## config.mk

```make
export PLATFORM = ihp-sg13g2
export DESIGN_NAME = seg7_scan_mux
export DESIGN_NICKNAME = d
export VERILOG_FILES = /design/src/rtl/seg7_pkg.sv /design/src/rtl/seg7_hex_decode.sv /design/src/rtl/seg7_scan_mux.sv
export SDC_FILE = /design/constraint.sdc
export NUM_CORES = 1
export LEC_CHECK = 0
export BUFFER_PORTS_ARGS = -buffer_cell sg13g2_buf_4
export CAP_MARGIN = 20
export CORE_AREA = 24 24 100 103
export DETAILED_ROUTE_END_ITERATION = 16
export DIE_AREA = 0 0 124 127
export PLACE_DENSITY = 0.71
export REMOVE_ABC_BUFFERS = 1
export SYNTH_ARGS = -nofsm -noshare
export SYNTH_HDL_FRONTEND = slang
export SYNTH_SLANG_ARGS = --single-unit
```

## constraint.sdc

```tcl
create_clock -name clk -period 3.9 [get_ports clk]
set_input_delay 0.39 -clock clk [delete_from_list [all_inputs] [get_ports clk]]
set_output_delay 0.39 -clock clk [all_outputs]
set_load 0.005 [all_outputs]
```

## src/rtl/seg7_pkg.sv

```systemverilog
`default_nettype none
// ============================================================================
// Module      : seg7_pkg
// Description : Shared constants for the 7-segment scan driver: hex segment
//               table, all-off pattern, scan FSM state encoding and a width
//               helper for the slot counter and digit index.
// Revision    : 1.0 - initial release
// ============================================================================
package seg7_pkg;

    // Active-high segment patterns {g,f,e,d,c,b,a}, indexed by nibble value.
    // The concatenation lists entry 15 first.
    localparam logic [15:0][6:0] c_SEG_TABLE = {
        7'h71, 7'h79, 7'h5E, 7'h39,   // F E d C
        7'h7C, 7'h77, 7'h6F, 7'h7F,   // b A 9 8
        7'h07, 7'h7D, 7'h6D, 7'h66,   // 7 6 5 4
        7'h4F, 7'h5B, 7'h06, 7'h3F    // 3 2 1 0
    };

    // Active-high "nothing lit" pattern.
    localparam logic [6:0] c_SEG_OFF = 7'h00;

    // Scan FSM state encoding.
    localparam int              c_ST_W     = 1;
    localparam logic [c_ST_W-1:0] c_ST_BLANK = 1'b0;
    localparam logic [c_ST_W-1:0] c_ST_SHOW  = 1'b1;

    // Bits needed to count 0..n-1, never less than one bit.
    function automatic int seg7_clog2(input int n);
        int result;
        int v;
        result = 0;
        v      = n - 1;
        while (v > 0) begin
            result = result + 1;
            v      = v >>> 1;
        end
        return (result < 1) ? 1 : result;
    endfunction

endpackage : seg7_pkg
`default_nettype wire

```

## src/rtl/seg7_hex_decode.sv

```systemverilog
`default_nettype none
// ============================================================================
// Module      : seg7_hex_decode
// Description : Combinational hex nibble to active-high 7-segment pattern.
// Revision    : 1.0 - initial release
// ============================================================================
module seg7_hex_decode
    import seg7_pkg::*;
(
    input  logic [3:0] i_nibble,
    output logic [6:0] o_pattern
);

    // Straight table lookup; polarity is applied by the caller.
    assign o_pattern = c_SEG_TABLE[i_nibble];

endmodule : seg7_hex_decode
`default_nettype wire

```

## src/rtl/seg7_scan_mux.sv

```systemverilog
`default_nettype none
// ============================================================================
// Module      : seg7_scan_mux
// Description : Time-multiplexed N-digit 7-segment driver. Scans digits
//               round-robin, blanks the start of every digit slot to stop
//               ghosting, decodes the frame snapshot nibble for the active
//               digit and registers seg/com. The packed value is captured
//               once per frame so a frame never mixes two values.
//               Optional build macro SEG7_LZ_BLANK_EN enables leading-zero
//               suppression (digit 0 is always shown).
// Revision    : 1.0 - initial release
// ============================================================================
module seg7_scan_mux
    import seg7_pkg::*;
#(
    parameter int NUM_DIGITS     = 2,
    parameter int REFRESH_DIV    = 4096,
    parameter int BLANK_CYCLES   = 16,
    parameter bit COM_ACTIVE_LOW = 1'b0,
    parameter bit SEG_ACTIVE_LOW = 1'b0
)(
    input  logic                    clk,
    input  logic                    rst,
    input  logic [4*NUM_DIGITS-1:0] value,
    input  logic [NUM_DIGITS-1:0]   digit_en,
    output logic [6:0]              seg,
    output logic [NUM_DIGITS-1:0]   com,
    output logic                    frame_start
);

    localparam int c_SLOT_W = seg7_clog2(REFRESH_DIV);
    localparam int c_IDX_W  = seg7_clog2(NUM_DIGITS);

    localparam logic [c_SLOT_W-1:0]   c_SLOT_LAST = c_SLOT_W'(REFRESH_DIV - 1);
    localparam logic [c_IDX_W-1:0]    c_IDX_LAST  = c_IDX_W'(NUM_DIGITS - 1);
    localparam logic [6:0]            c_SEG_DARK  = SEG_ACTIVE_LOW ? ~c_SEG_OFF : c_SEG_OFF;
    localparam logic [NUM_DIGITS-1:0] c_COM_DARK  = COM_ACTIVE_LOW ? {NUM_DIGITS{1'b1}}
                                                                   : {NUM_DIGITS{1'b0}};
    // With no blanking gap the very first slot cycle is already SHOW.
    localparam logic [c_ST_W-1:0]     c_ST_SLOT0  = (BLANK_CYCLES == 0) ? c_ST_SHOW : c_ST_BLANK;

    // ------------------------------------------------------------------------
    // Registered state
    // ------------------------------------------------------------------------
    logic [c_SLOT_W-1:0]     r_slot_cnt;
    logic [c_IDX_W-1:0]      r_digit_idx;
    logic [c_ST_W-1:0]       r_state;
    logic [4*NUM_DIGITS-1:0] r_snapshot;
    logic [6:0]              r_seg;
    logic [NUM_DIGITS-1:0]   r_com;
    logic                    r_frame_start;

    // ------------------------------------------------------------------------
    // Combinational signals
    // ------------------------------------------------------------------------
    logic                    w_slot_wrap;
    logic [c_SLOT_W-1:0]     w_slot_next;
    logic [c_IDX_W-1:0]      w_idx_next;
    logic [c_ST_W-1:0]       w_state_next;
    logic                    w_capture;
    logic [4*NUM_DIGITS-1:0] w_frame_data;
    logic [NUM_DIGITS-1:0]   w_idx_onehot;
    logic [NUM_DIGITS-1:0]   w_lz_blank;
    logic [3:0]              w_nibble;
    logic [6:0]              w_pattern;
    logic                    w_digit_lit;
    logic [6:0]              w_seg_next;
    logic [NUM_DIGITS-1:0]   w_com_next;

    // ------------------------------------------------------------------------
    // Slot counter and digit index
    // ------------------------------------------------------------------------
    assign w_slot_wrap = (r_slot_cnt == c_SLOT_LAST);
    assign w_slot_next = w_slot_wrap ? '0 : r_slot_cnt + 1'b1;
    assign w_idx_next  = !w_slot_wrap              ? r_digit_idx :
                         (r_digit_idx == c_IDX_LAST) ? '0          :
                                                       r_digit_idx + 1'b1;

    // Advance the slot counter every cycle and the digit index on slot wrap.
    always_ff @(posedge clk or posedge rst) begin
        if (rst) begin
            r_slot_cnt  <= '0;
            r_digit_idx <= '0;
        end else begin
            r_slot_cnt  <= w_slot_next;
            r_digit_idx <= w_idx_next;
        end
    end

    // ------------------------------------------------------------------------
    // Scan FSM: r_state is the phase belonging to the current r_slot_cnt
    // ------------------------------------------------------------------------
    // Hold the phase of the current slot cycle.
    always_ff @(posedge clk or posedge rst) begin
        if (rst) begin
            r_state <= c_ST_SLOT0;
        end else begin
            r_state <= w_state_next;
        end
    end

    // Leading cycles of each slot are BLANK, the rest SHOW.
    always_comb begin
        w_state_next = r_state;
        case (r_state)
            c_ST_BLANK: begin
                if (int'(w_slot_next) >= BLANK_CYCLES) w_state_next = c_ST_SHOW;
            end
            c_ST_SHOW: begin
                if (int'(w_slot_next) < BLANK_CYCLES) w_state_next = c_ST_BLANK;
            end
            default: w_state_next = c_ST_SLOT0;
        endcase
    end

    // ------------------------------------------------------------------------
    // Frame snapshot. The cycle at slot 0 of digit 0 uses the live value so
    // that frame's first displayed cycle already matches the new snapshot.
    // ------------------------------------------------------------------------
    assign w_capture    = (r_slot_cnt == '0) && (r_digit_idx == '0);
    assign w_frame_data = w_capture ? value : r_snapshot;

    // Capture the packed value once per frame, at the first cycle of digit 0.
    always_ff @(posedge clk or posedge rst) begin
        if (rst) begin
            r_snapshot <= '0;
        end else if (w_capture) begin
            r_snapshot <= value;
        end
    end

    // ------------------------------------------------------------------------
    // Digit select decode
    // ------------------------------------------------------------------------
    for (genvar gi = 0; gi < NUM_DIGITS; gi++) begin : g_idx_dec
        assign w_idx_onehot[gi] = (r_digit_idx == c_IDX_W'(gi));
    end

    // ------------------------------------------------------------------------
    // Leading-zero mask
    // ------------------------------------------------------------------------
`ifdef SEG7_LZ_BLANK_EN
    // Walk down from the top digit; a digit above 0 is dark while every
    // nibble from it upward is zero.
    always_comb begin : p_lz_mask
        logic v_zero_run;
        w_lz_blank = '0;
        v_zero_run = 1'b1;
        for (int i = NUM_DIGITS - 1; i >= 1; i--) begin
            v_zero_run    = v_zero_run && (w_frame_data[4*i +: 4] == 4'h0);
            w_lz_blank[i] = v_zero_run;
        end
    end
`else
    assign w_lz_blank = '0;
`endif

    // ------------------------------------------------------------------------
    // Nibble select and decode
    // ------------------------------------------------------------------------
    // Pick the nibble belonging to the active digit.
    always_comb begin
        w_nibble = 4'h0;
        for (int i = 0; i < NUM_DIGITS; i++) begin
            if (w_idx_onehot[i]) w_nibble = w_frame_data[4*i +: 4];
        end
    end

    seg7_hex_decode u_decode (
        .i_nibble  (w_nibble),
        .o_pattern (w_pattern)
    );

    assign w_digit_lit = (r_state == c_ST_SHOW) &&
                         (|(w_idx_onehot & digit_en & ~w_lz_blank));

    // Drive the lit digit with board polarity; everything else stays dark.
    always_comb begin
        w_seg_next = c_SEG_DARK;
        w_com_next = c_COM_DARK;
        if (w_digit_lit) begin
            w_seg_next = SEG_ACTIVE_LOW ? ~w_pattern    : w_pattern;
            w_com_next = COM_ACTIVE_LOW ? ~w_idx_onehot : w_idx_onehot;
        end
    end

    // ------------------------------------------------------------------------
    // Output registers
    // ------------------------------------------------------------------------
    // Register pins so they change glitch-free, one cycle after the counters.
    always_ff @(posedge clk or posedge rst) begin
        if (rst) begin
            r_seg         <= c_SEG_DARK;
            r_com         <= c_COM_DARK;
            r_frame_start <= 1'b0;
        end else begin
            r_seg         <= w_seg_next;
            r_com         <= w_com_next;
            r_frame_start <= w_capture;
        end
    end

    assign seg         = r_seg;
    assign com         = r_com;
    assign frame_start = r_frame_start;

endmodule : seg7_scan_mux
`default_nettype wire
```

[Word level (Yosys, flattened, before mapping)]
Memories as Yosys holds them, arrays and structs flattened.
Index checks and enable logic that the tools add are counted.
Storage, ports and cells
  register bits: 32
  memory bits (read-only): 112
  input bits: 12
  output and inout bits: 10
  logic and storage cells: 31
  memories: 1
Memories
  (no name shown): words 16, bits a word 7, rd ports 1, clocked after memory_dff 0, wr ports 0, RTL line seg7_hex_decode.sv:15  | assign o_pattern = c_SEG_TABLE[i_nibble];
Operators by class
  add/sub/neg operators: 2
  $lt $le $gt $ge: 3
  equal/unequal tests: 1
  muxes and demuxes: 10
  bitwise operators: 3
  reductions and logical operators: 4
Operators by type and width (number)
  2-to-1 mux 7 bit: 2
  adder 12 x 1 -> 12 bit, second input constant: 1
  equality test 12 bit, second input constant: 1
  greater-or-equal comparator 12 x 5 -> 1 bit, second input constant: 1
  logical NOT 12 bit: 1
  less-than comparator 12 x 5 -> 1 bit, second input constant: 1
  2-to-1 mux 12 bit: 1
  2-to-1 mux 8 bit: 1
  less-than comparator 4 x 5 -> 1 bit, second input constant: 1
  2-to-1 mux 4 bit: 1
  2-to-1 mux 1 bit: 3
  AND 2 bit: 1
  logical AND 1 bit: 2
  2-to-1 mux 2 bit: 1
  NOT 1 bit: 2
  one-hot mux 1 bit (2 select lines): 1
  OR reduction 2 bit: 1
  adder 1 bit, second input constant: 1

[Longest topological paths before layout]
  depth after elaboration: 7
  depth in mapped cells: 9
  depth with buffers taken out: 6

[Modules after synthesis]
Synthesis repeated with hierarchy kept, for this count alone.
Unflattened totals
  cell total of the unflattened synthesis: 127
  area, all modules: 2734.2 um2
Modules (own cells, without submodules)
  seg7_scan_mux: times used 1, cells each 95, area each 2378.7 um2, sequential area each 1567.6 um2
  seg7_hex_decode: times used 1, cells each 32, area each 355.5 um2, sequential area each 0.0 um2

[Worst setup path after synthesis]
Ideal clock, no wire load.
  path kind: reg-to-reg
  start: register r_slot_cnt[8]
  end: register r_seg[0] (netlist: seg[0])
  library setup time: 116 ps
  arrival time: 1409 ps
  data required time: 3784 ps
  path slack: 2374 ps
  cell stages (with the launch flop): 10
  path buffers: 3
  period minus slack after synthesis: 1526 ps
  cell sequence: dfrbpq_1 or4_1 buf_4 or4_1 buf_4 a221oi_1 buf_4 xor2_1 a221oi_1 and2_1
On the way
  longest elaborated chain between the ends: 7
Ends and longest elaborated chain
  from (decl): RTL line seg7_scan_mux.sv:45  | logic [c_SLOT_W-1:0] r_slot_cnt;
  from (signal assigned): RTL line seg7_scan_mux.sv:85  | r_slot_cnt <= w_slot_next;
  logical NOT 12 bit: RTL line seg7_scan_mux.sv:120  | assign w_capture = (r_slot_cnt == '0) && (r_digit_idx == '0);
  logical AND 1 bit: RTL line seg7_scan_mux.sv:120
  2-to-1 mux 8 bit
  2-to-1 mux 4 bit: RTL line seg7_scan_mux.sv:165  | if (w_idx_onehot[i]) w_nibble = w_frame_data[4*i +: 4];
  memory (16 x 7 bit)
  2-to-1 mux 7 bit (implied by the code): RTL line seg7_hex_decode.sv:15
  2-to-1 mux 7 bit: RTL line seg7_scan_mux.sv:181  | if (w_digit_lit) begin
  net w_seg_next[0]: RTL line seg7_scan_mux.sv:67  | logic [6:0] w_seg_next;
  to (signal assigned): RTL line seg7_scan_mux.sv:193  | r_seg <= c_SEG_DARK;
  to (signal assigned): RTL line seg7_scan_mux.sv:197  | r_seg <= w_seg_next;
  to (decl): RTL line seg7_scan_mux.sv:49  | logic [6:0] r_seg;
The timed path passes the listed nets, and every way through them passes these cells. The select of a mux whose other input is x is not followed.
A chain may end at the register's enable or synchronous reset.

[Worst setup path in the final report]
Ends and elaborated chain as after synthesis.

==> summary.md <==
| Metric | Value |
|---|---|
| Final worst-path cycle share | `49.81%` |
| Area Growth Syn to Fin | `14.86%` |
| Sw frac | `14.00%` |
| Area of the core | `5734 um^2` |
| Hold Path End | `com[0]` |
| CP max stage cell | `a221oi_1` |
| Max layer used | `Metal4` |
| Worst-Margin Slew | `0.5296 ns` |
| Cts repair resizes | `0` |
| Worst endpoint data arrival time | `2.05 ns` |
| Gr usage total | `4.396%` |
| Startpoint types | `flip-flop` |
| Crit end category | `flip-flop` |
| Cts bufs inserted | `9` |
| Endpoints failing setup | `0` |
| Yosys top cell by area | `dfrbpq_1` |
| Combinational power share | `5.7%` |
| Hold Path Origin | `r_state` |
| Peak VDD IR | `1490 uV` |
| Synthesized area | `2796 um^2` |
| Leakage | `175.8 nW` |
| WL Metal3 | `roughly 1.7 mm` |
| Drt first pass iters | `4` |
| # Max-Cap Violations | `0` |
| Fin. Hold Viols | `0` |
| RSZ-0062 raised after global routing | `false` |
| Root cell of the clock tree | `buf_4` |
| CTS tree | `done` |
| Filler instances | `between 300 and 400` |
| Hold-critical path depth | `1` |
| Clock Power Share | `between 20% and 30%` |
| Die Area | `15750 um^2` |
| Max Fclk | `514.8 MHz` |
| Worst skew pair latency | `0.22 ns` |
| Largest net degree at the start of global routing | `9` |
| Cell count after synthesis | `144` |
| Antenna fix cells | `0` |
| Maximum fanout along the worst path | `8` |
| DR vias/cell | `6.560` |
| I/O pin count | `22` |
| Final Net Count | `189` |
| Hpwl dp | `3.538 mm` |
| Initial antenna violation count | `0` |
| Critical-path cell list | `or4_1, or4_1, buf_1, a221oi_1, xor2_1, a221oi_1, and2_1` |
| Total gr overflow | `0` |
| Max-Slew Margin vs Limit | `78.88%` |
| Vias | `between 1k and 1.5k` |
| Tap Count | `0` |
| # hold bufs at CTS | `0` |
| Seq pwr share | `70.1%` |
| Minimum clock period | `1.943 ns` |
| Top cells by area, synth | `dfrbpq_1, a221oi_1, xnor2_1, mux2_1, xor2_1` |
| Worst endpoint required time | `4.00 ns` |
| First-pass GRT wire length | `7.358 mm` |
| Setup bufs post-CTS | `0` |
| DIE WIDTH | `124 um` |
| # rows | `20` |
| R2R setup slack | `1.96 ns` |
| YS warnings | `1` |
| Tightest Hold Check Type | `flip-flop to flip-flop` |
| Post-synth cell types | `28` |
| Post-Route Setup TNS | `0 ns` |
| Initial DRC Count | `between 100 and 150` |
| Worst r2r dst | `seg[0]` |
| GPL Wtd Cong | `0.5057` |
| Final Skew | `0.004427 ns` |
| Number of global-route vias before repair | `1143` |
| Number of port buffers | `21` |
| Detailed Route WL | `4.558 mm` |
| Die Ht | `127 um` |
| WHS | `around 0.28 ns` |
| # DRC | `0` |
| Sw power | `89.30 uW` |
| Syn avg cell area | `19.42 um^2` |
| Max-fanout violation count | `0` |
| Slew Viols, Final | `0` |
| CP Launch Point | `r_slot_cnt[8]` |
| FF-to-FF path depth | `7` |
| Layout cell share with drive strength beyond 1 | `17.14%` |
| TritonCTS Sinks | `32` |
| Wirelength per Cell | `26.05 um` |
| Pwr dens | `198.6 nW/um^2` |
| Sequential fraction of the synthesis area | `between 50% and 60%` |
| Routed Antenna Nets | `0` |
| Reg2reg start | `r_slot_cnt[8]` |
| Initial Util | `about half` |
| Metal4 wire len | `82 um` |
| Power Internal | `approximately 550 uW` |
| Status | `finished, final reports clean` |
| CP Class | `flip-flop to flip-flop` |
| CP max stage delay | `0.46 ns` |
| WL Metal2 | `2.733 mm` |
| Share of the synthesized area in the top cell type | `a little under three fifths` |
| Clk pin slew, worst setup/hold paths | `0.04 ns` |
| H-tree levels | `3` |
| Yosys reg bits | `32` |
| Clock Path Buffers | `2` |
power groups by stage:
stage	Combinational (mW)	Sequential [mW]	Clock (mW)
after floorplan	0.0178	0.451	0
after global placement	0.0359	0.451	0
after detailed placement	0.0369	0.452	0
after CTS	0.0370	0.447	0.159
after global routing	0.0406	0.448	0.173
final	0.0364	0.447	0.154
sequential cells by signal (all words and copies together) (netlist names):
| register | cells |
|---|---|
| com | 2 |
| frame_start | 1 |
| r_digit_idx | 1 |
| r_slot_cnt | 12 |
| r_snapshot | 8 |
| r_state | 1 |
| seg | 7 |
metal layers:
layer	vias up	track usage (%)
Metal2	520	12.40
Metal3	26	6.048
Metal1	602	-
Metal5	-	0
Metal4	0	0
cell usage after synthesis (all sizes together):
cell	n
and3	1
a21oi	3
a221oi	9
dfrbpq	32
o21ai	5
or4	4
nor4	7
nor3	1
nor2	7
xnor2	8
nor2b	4
buf	8
or3	1
mux2	5
or2	2
inv	4
nand3b	1
and2	8
xor2	6
and4	2
nand4	2
nand2	11
nand3	3
a22oi	1
nand2b	5
a21o	4
cells in the final DEF, fill, tap and decap left out:
master / netlist / layout
dfrbpq_1: 32 / 32
buf_4: 3 / 30
nand2_1: 11 / 11
a221oi_1: 9 / 9
buf_1: 2 / 9
and2_1: 8 / 8
xnor2_1: 8 / 8
nor4_1: 7 / 7
nor2_1: 7 / 7
xor2_1: 6 / 6
mux2_1: 5 / 5
nand2b_1: 5 / 5
o21ai_1: 5 / 5
or4_1: 4 / 4
inv_1: 4 / 4
a21o_1: 4 / 4
nor2b_1: 4 / 4
nand3_1: 3 / 3
a21oi_1: 3 / 3
and4_1: 2 / 2
or2_1: 2 / 2
nand4_1: 2 / 2
and3_1: 1 / 1
or3_1: 1 / 1
nand3b_1: 1 / 1
nor3_1: 1 / 1
a22oi_1: 1 / 1
worst max path at each step:
stage | endpoint | slack, ns | cells past startpoint
global placement | seg[0] | 2.14 | 7
floorplan | seg[0] | 2.16 | 6
global route | seg[0] | 1.87 | 7
detailed placement | seg[0] | 2.02 | 7
finish | seg[0] | 1.96 | 7
CTS | seg[0] | 2.01 | 7
area by class of cell:
| type | count | area (um^2) | area share [%] |
|---|---|---|---|
| Clock buffer | 9 | 130.6 | 4.068 |
| Inverter | 4 | 21.77 | 0.6780 |
| Multi-Input combinational cell | 100 | 1121 | 34.92 |
| Sequential cell | 32 | 1568 | 48.81 |
| Timing Repair Buffer | 30 | 370.1 | 11.53 |
stage by stage:
| step | setup WS, ns | instance area (um^2) | instances | utilization [%] | power, mW |
|---|---|---|---|---|---|
| after CTS | 2.009 | 3211 | 175 | 56.01 | 0.6436 |
| after global routing | 1.872 | 3211 | 175 | 56.01 | 0.6612 |
| after global placement | 2.136 | 3081 | 166 | 53.73 | 0.4870 |
| after detailed placement | 2.022 | 3081 | 166 | 53.73 | 0.4884 |
| after floorplan | 2.158 | 2711 | 136 | - | 0.4686 |
| final | 1.957 | 3211 | 175 | 56.01 | 0.6378 |
critical path, delay by kind of cell, from the launching register on:
family	cells	cell delay, ns
buffers and inverters	1	0.14
xor gates and xnor gates	1	0.20
AOI/OAI and AO/OA	2	0.62
DFF	1	0.22
and+or+nand+nor	3	0.65
logic make-up (layout without fill, tap and decap cells):
logic type / after synthesis / in the layout / share of synthesized area (%)
compound gates: 22 / 22 / 9.473
xor+xnor: 14 / 14 / 7.268
buf+inv: 12 / 43 / 3.829
flops: 32 / 32 / 56.07
mux: 5 / 5 / 3.245
simple gates: 59 / 59 / 20.12
(Power assumes the default switching activity.)
